### src/rtl/ascon_pkg.sv
// Shared types and constants for the Ascon initialization engine.
// Holds the variant select enum, engine FSM states, the 320-bit state struct,
// the four initialization vectors, the p^a round-constant table and small helpers.
package ascon_pkg;

  typedef enum logic [1:0] {
    ASCON_128  = 2'd0,
    ASCON_128A = 2'd1,
    ASCON_HASH = 2'd2,
    ASCON_XOF  = 2'd3
  } ascon_sel_e;

  typedef enum logic [1:0] {
    StIdle = 2'd0,
    StRun  = 2'd1,
    StDone = 2'd2
  } eng_state_e;

  typedef struct packed {
    logic [63:0] x0;
    logic [63:0] x1;
    logic [63:0] x2;
    logic [63:0] x3;
    logic [63:0] x4;
  } ascon_state_t;

  localparam logic [63:0] IV_128  = 64'h80400c0600000000;
  localparam logic [63:0] IV_128A = 64'h80800c0800000000;
  localparam logic [63:0] IV_HASH = 64'h00400c0000000100;
  localparam logic [63:0] IV_XOF  = 64'h00400c0000000000;

  localparam int unsigned NumRounds = 12;

  // Entry i is {4'hF-i, 4'h0+i}; index 0 sits in the low byte.
  localparam logic [11:0][7:0] RoundConst = {
    8'h4b, 8'h5a, 8'h69, 8'h78, 8'h87, 8'h96,
    8'ha5, 8'hb4, 8'hc3, 8'hd2, 8'he1, 8'hf0
  };

  function automatic logic [63:0] ror64(input logic [63:0] v, input int unsigned n);
    return (v >> n) | (v << (64 - n));
  endfunction

  // Initial state before the permutation; key/nonce only matter for the AEAD variants.
  function automatic ascon_state_t init_state(input ascon_sel_e sel,
                                              input logic [127:0] key,
                                              input logic [127:0] nonce);
    ascon_state_t s;
    s = '0;
    case (sel)
      ASCON_128, ASCON_128A: begin
        s.x0 = (sel == ASCON_128) ? IV_128 : IV_128A;
        s.x1 = key[127:64];
        s.x2 = key[63:0];
        s.x3 = nonce[127:64];
        s.x4 = nonce[63:0];
      end
      ASCON_HASH: s.x0 = IV_HASH;
      default:    s.x0 = IV_XOF;
    endcase
    return s;
  endfunction

endpackage

### src/rtl/ascon_round.sv
// One combinational Ascon permutation round.
// Ports:
//   state_i  : 320-bit state entering the round
//   round_i  : absolute round index 0..11 (selects the round constant)
//   state_o  : state after constant addition, S-box layer and linear layer
module ascon_round
  import ascon_pkg::*;
(
  input  ascon_state_t state_i,
  input  logic [3:0]   round_i,
  output ascon_state_t state_o
);

  logic [7:0]  rc;
  logic [63:0] x0, x1, x2, x3, x4;
  logic [63:0] t0, t1, t2, t3, t4;

  always_comb begin
    rc = (round_i < 4'd12) ? RoundConst[round_i] : 8'h00;

    x0 = state_i.x0;
    x1 = state_i.x1;
    x2 = state_i.x2 ^ {56'h0, rc};
    x3 = state_i.x3;
    x4 = state_i.x4;

    // Bitsliced 5-bit S-box: input mixing, chi-like core, output mixing.
    x0 = x0 ^ x4;
    x4 = x4 ^ x3;
    x2 = x2 ^ x1;
    t0 = ~x0 & x1;
    t1 = ~x1 & x2;
    t2 = ~x2 & x3;
    t3 = ~x3 & x4;
    t4 = ~x4 & x0;
    x0 = x0 ^ t1;
    x1 = x1 ^ t2;
    x2 = x2 ^ t3;
    x3 = x3 ^ t4;
    x4 = x4 ^ t0;
    x1 = x1 ^ x0;
    x0 = x0 ^ x4;
    x3 = x3 ^ x2;
    x2 = ~x2;

    state_o.x0 = x0 ^ ror64(x0, 19) ^ ror64(x0, 28);
    state_o.x1 = x1 ^ ror64(x1, 61) ^ ror64(x1, 39);
    state_o.x2 = x2 ^ ror64(x2, 1)  ^ ror64(x2, 6);
    state_o.x3 = x3 ^ ror64(x3, 10) ^ ror64(x3, 17);
    state_o.x4 = x4 ^ ror64(x4, 7)  ^ ror64(x4, 41);
  end

endmodule

### src/rtl/ascon_init_engine.sv
// Ascon initialization engine: builds the initial state from key/nonce/variant,
// runs p^a with ROUNDS_PER_CYCLE unrolled rounds per clock, applies the AEAD key
// finalisation and holds the result under a valid/ready handshake.
// Ports:
//   clk, rst_n              : clock, asynchronous active-low reset
//   in_valid_i / in_ready_o : request handshake
//   sel_type_i              : 0=Ascon-128, 1=Ascon-128a, 2=Hash, 3=XOF
//   key_i, nonce_i          : 128-bit key and nonce (ignored for Hash/XOF)
//   out_valid_o/out_ready_i : result handshake
//   out_type_o              : variant of the held result
//   x0_o..x4_o              : state words (working registers, qualified by out_valid_o)
//   busy_o                  : permutation in progress
module ascon_init_engine
  import ascon_pkg::*;
#(
  parameter int unsigned PA_ROUNDS        = 12,
  parameter int unsigned ROUNDS_PER_CYCLE = 1,
  parameter int unsigned KEY_W            = 128
) (
  input  logic             clk,
  input  logic             rst_n,
  input  logic             in_valid_i,
  output logic             in_ready_o,
  input  logic [1:0]       sel_type_i,
  input  logic [KEY_W-1:0] key_i,
  input  logic [KEY_W-1:0] nonce_i,
  output logic             out_valid_o,
  input  logic             out_ready_i,
  output logic [1:0]       out_type_o,
  output logic [63:0]      x0_o,
  output logic [63:0]      x1_o,
  output logic [63:0]      x2_o,
  output logic [63:0]      x3_o,
  output logic [63:0]      x4_o,
  output logic             busy_o
);

  if (KEY_W != 128) begin : g_bad_key_w
    $fatal(1, "ascon_init_engine: KEY_W must be 128");
  end
  if (PA_ROUNDS < 1 || PA_ROUNDS > NumRounds) begin : g_bad_pa_rounds
    $fatal(1, "ascon_init_engine: PA_ROUNDS must be 1..12");
  end
  if (ROUNDS_PER_CYCLE < 1 || (PA_ROUNDS % ROUNDS_PER_CYCLE) != 0) begin : g_bad_rpc
    $fatal(1, "ascon_init_engine: ROUNDS_PER_CYCLE must divide PA_ROUNDS");
  end

  localparam logic [3:0] RcntInit = 4'(NumRounds - PA_ROUNDS);
  localparam logic [3:0] RcntStep = 4'(ROUNDS_PER_CYCLE);
  localparam logic [3:0] RcntLast = 4'(NumRounds);

  eng_state_e   state_q, state_d;
  logic [3:0]   rcnt_q, rcnt_d;
  ascon_state_t st_q, st_d;
  ascon_sel_e   sel_q, sel_d;
  logic [127:0] key_q, key_d;
  // Registered IDLE decode: holds in_ready low for the first cycle after reset.
  logic         idle_q;
  logic         accept;
  logic         last_cycle;
  ascon_state_t rounds_out;

  // Unrolled round chain; each stage uses round index rcnt_q + r.
  for (genvar r = 0; r < ROUNDS_PER_CYCLE; r++) begin : g_round
    ascon_state_t st_in;
    ascon_state_t st_out;
    logic [3:0]   idx;
    if (r == 0) begin : g_first
      assign st_in = st_q;
    end else begin : g_next
      assign st_in = g_round[r-1].st_out;
    end
    assign idx = rcnt_q + 4'(r);
    ascon_round u_round (
      .state_i (st_in),
      .round_i (idx),
      .state_o (st_out)
    );
  end
  assign rounds_out = g_round[ROUNDS_PER_CYCLE-1].st_out;

  assign in_ready_o  = idle_q || ((state_q == StDone) && out_ready_i);
  assign accept      = in_valid_i && in_ready_o;
  assign last_cycle  = ((rcnt_q + RcntStep) == RcntLast);
  assign out_valid_o = (state_q == StDone);
  assign busy_o      = (state_q == StRun);
  assign out_type_o  = sel_q;
  assign x0_o        = st_q.x0;
  assign x1_o        = st_q.x1;
  assign x2_o        = st_q.x2;
  assign x3_o        = st_q.x3;
  assign x4_o        = st_q.x4;

  always_comb begin
    state_d = state_q;
    rcnt_d  = rcnt_q;
    st_d    = st_q;
    sel_d   = sel_q;
    key_d   = key_q;

    unique case (state_q)
      StIdle: ;
      StRun: begin
        st_d   = rounds_out;
        rcnt_d = rcnt_q + RcntStep;
        if (last_cycle) begin
          if (sel_q == ASCON_128 || sel_q == ASCON_128A) begin
            st_d.x3 = rounds_out.x3 ^ key_q[127:64];
            st_d.x4 = rounds_out.x4 ^ key_q[63:0];
          end
          state_d = StDone;
        end
      end
      StDone: begin
        if (out_ready_i) state_d = StIdle;
      end
      default: state_d = StIdle;
    endcase

    // Accept overrides DONE->IDLE so back-to-back requests go straight to RUN.
    if (accept) begin
      sel_d   = ascon_sel_e'(sel_type_i);
      key_d   = key_i;
      st_d    = init_state(ascon_sel_e'(sel_type_i), key_i, nonce_i);
      rcnt_d  = RcntInit;
      state_d = StRun;
    end
  end

  always_ff @(posedge clk or negedge rst_n) begin
    if (!rst_n) begin
      state_q <= StIdle;
      rcnt_q  <= '0;
      st_q    <= '0;
      sel_q   <= ASCON_128;
      key_q   <= '0;
      idle_q  <= 1'b0;
    end else begin
      state_q <= state_d;
      rcnt_q  <= rcnt_d;
      st_q    <= st_d;
      sel_q   <= sel_d;
      key_q   <= key_d;
      idle_q  <= (state_d == StIdle);
    end
  end

endmodule

### config.mk
export PLATFORM = ihp-sg13g2
export DESIGN_NAME = ascon_init_engine
export DESIGN_NICKNAME = d
export VERILOG_FILES = /design/src/rtl/ascon_pkg.sv /design/src/rtl/ascon_round.sv /design/src/rtl/ascon_init_engine.sv
export SDC_FILE = /design/constraint.sdc
export NUM_CORES = 2
export LEC_CHECK = 0
export BUFFER_PORTS_ARGS = -buffer_cell sg13g2_buf_2
export CORE_MARGIN = 20
export CORE_UTILIZATION = 40
export DETAILED_ROUTE_END_ITERATION = 10
export GPL_TIMING_DRIVEN = 0
export SYNTH_ARGS = -nofsm -noshare
export SYNTH_HDL_FRONTEND = slang
export SYNTH_SLANG_ARGS = --single-unit
export TNS_END_PERCENT = 100
### constraint.sdc
create_clock -name clk -period 1.75 [get_ports clk]
set_input_delay 0.175 -clock clk [delete_from_list [all_inputs] [get_ports clk]]
set_output_delay 0.175 -clock clk [all_outputs]
set_load 0.05 [all_outputs]
==> qor.txt <==
worst hold slack - 50.4 ps
gr ovfl total - 0
Inserted Clock Buffers - 75
max-fanout violation count - 1
CP Capture Type - register
Primary FF master, synth - dfrbpq_1
first-pass GRT wire length - 379000 microns
final number of hold-violating endpoints - 0
Hold Crit Class - input pin to register
DR iter-0 viols - 5081
Die Y - 437 microns
Max Slew Vio Count - 0
WS Path Type - register to register
CP dominant cell by count - xnor2_1
max_slew headroom - 77.2%
Yosys reg bits - 457
tap cells - 0
Core ar. - 156000 sq um
syn_nets - 4372
Finished Layout Cells - 5565
slack of the critical path - -68.5 ps
DR vias - 39300
CTS tree - built
crit path DAT - 2040 ps
Diodes inserted - 0
crit-path max FO - 7
sequential area share after synthesis - 35.5%
Synth top area share - 35.5%
CP peak stage delay - 450 ps
status - complete, but fails checks
Mean Syn Cell Area - 15.4 sq um
IO Port Bufs - 583
NumNets Final - 5821
post-route ant nets - 0
vias in the first global route - 35400
Vias/cell - 7.06
CTS sink cnt - 457
Detailed Routing Iterations Pass 1 - 7
unrepaired setup endpoints after global routing - true
Synth top cells by count - 974 x xnor2_1, 457 x dfrbpq_1, 411 x o21ai_1
startpoint types - register
Worst-Margin Slew - 572 ps
Clock Tree Root - buf_16
Synth Cell Area - 63100 sq um
wire length per cell - 54.1 microns
max-cap viol count - 0
initial core utilization - 40.5%
total track usage - 19.5%
CP max stage cell - xnor2_1
clk buf depth - 3
YS warnings - 1
Final period util - 104%
final critical-path required period - 1820 ps
CP top delay family - XOR/XNOR gates
Die X-Extent - 437 microns
die area - 191000 sq um
DP HPWL - 250000 microns
Cells after Synth - 4110
GPL Wtd Cong - 0.705
H-tree depth - 4
critical path required time - 1970 ps
Yosys top cell by area - dfrbpq_1
initial antenna violation count - 1
# IOs - 587
cells along the critical path - buf_1 -> and2_1 -> a22oi_1 -> xnor2_1 -> xnor2_1 -> a21oi_1 -> a21o_1
Placed Cells - 4928
Area Overhead vs Synth - 33.5%
clk slew on worst S/H paths - 30 ps
Total Routed Length - 301000 microns
Max Clk Rate - 0.550 GHz
Worst-Skew Late Latency - 340 ps
cell with the most instances after synthesis - xnor2_1
Critical path buffers and inverters - 1
row cnt - 104
largest net degree at the start of global routing - 17
share of cells above drive strength 1 - 21.0%
top post-synthesis cells by area - dfrbpq_1 35%, xnor2_1 22%, xor2_1 7.2%, o21ai_1 5.9%, nand2_1 4.7%
# setup viols final - 48
Netlist cell types - 32
DRC viols - 0
failing checks - max-fanout violations, negative setup slack
fillers - 8641
clock skew - 11.8 ps
per-layer routing:
| layer | up-vias | GRT usage [%] | routed length [microns] | part of all wire, % |
|---|---|---|---|---|
| Metal5 | - | 1.89 | 12400 | 4.1 |
| Metal2 | 18500 | 39.5 | 112000 | 37 |
| Metal4 | 662 | 6.07 | 46100 | 15 |
| Metal3 | 3450 | 31.8 | 130000 | 43 |
| Metal1 | 16700 | - | - | - |
cells by family after synthesis:
logic type / after synthesis / share of synthesized area (%)
multiplexers: 152 / 4.37
AND/OR/NAND/NOR: 849 / 10.9
flip-flops: 457 / 35.5
AO/OA/AOI/OAI: 802 / 12.8
buffers and inverters: 564 / 6.90
XOR/XNOR: 1286 / 29.6
cell usage in the layout, fill, tap and decap left out, types with 44 or more instances in the layout:
| master | netlist | final |
|---|---|---|
| xnor2_1 | 974 | 974 |
| a21oi_1 | 66 | 57 |
| buf_4 | 17 | 69 |
| buf_16 | 2 | 108 |
| a221oi_1 | 44 | 44 |
| buf_1 | 404 | 615 |
| nor2b_1 | 125 | 125 |
| dlygate4sd3_1 | 0 | 206 |
| and2_1 | 66 | 66 |
| o21ai_1 | 411 | 411 |
| mux2_1 | 152 | 152 |
| inv_1 | 73 | 73 |
| buf_2 | 63 | 765 |
| buf_8 | 5 | 182 |
| nor2_1 | 104 | 104 |
| nand2_1 | 406 | 382 |
| xor2_1 | 312 | 312 |
| dfrbpq_1 | 457 | 455 |
| nor3_1 | 85 | 83 |
| a22oi_1 | 248 | 248 |
state kept, by name (all words and copies together), names as in the netlist:
register    flops
x3_o           64
x0_o           64
rcnt_q          4
state_q         2
x2_o           64
key_q         128
x1_o           64
x4_o           64
out_type_o      2
idle_q          1
through the flow:
step | setup WS, ps | TNS [ps] | area, sq um | util, %
final | -68.5 | -938 | 84300 | 54.0
after global routing | -88.1 | -562 | 84300 | 54.0
after CTS | -58.4 | -364 | 81200 | 52.1
after detailed placement | -1020 | -188940 | 70100 | 44.9
after global placement | -4790 | -2087840 | 68400 | 43.9
after floorplan | 314 | 0 | 63100 | -
repair_timing:
action,in CTS,in global routing
setup buffers,186,169
endpoints found under the hold margin,275,0
pin swaps,136,139
gates resized for setup,286,152
endpoints found under the setup margin,429,374
hold buffers,206,0
worst paths after layout:
| kind | startpoint | end | slack, ps | cells past startpoint |
|---|---|---|---|---|
| worst max-delay path | x3_o[34] | x1_o[37] | -70 | 7 |
| worst min-delay path | key_i[57] | key_q[57] | 50 | 2 |
| worst max register to register | x3_o[34] | x1_o[37] | -70 | 7 |
| worst min register to register | key_q[113] | key_q[113] | 310 | 1 |
| max in group asynchronous | rst_n | x1_o[8] | 220 | 6 |
| min in group asynchronous | rst_n | x3_o[33] | 520 | 3 |
area by class of cell:
type	count	area [sq um]	area share [%]
Multi-Input combinational cell	3089	36600	43.4
Sequential cell	457	22400	26.6
Timing Repair Buffer	1378	16800	19.9
Buffer	485	4450	5.28
Inverter	73	399	0.473
Clock inverter	1	5.44	0.00646
Clock buffer	82	3720	4.41
Power is left out: the tool's default activity adds up to more than one toggle a clock period on the data nets, which glitch-free logic cannot reach.
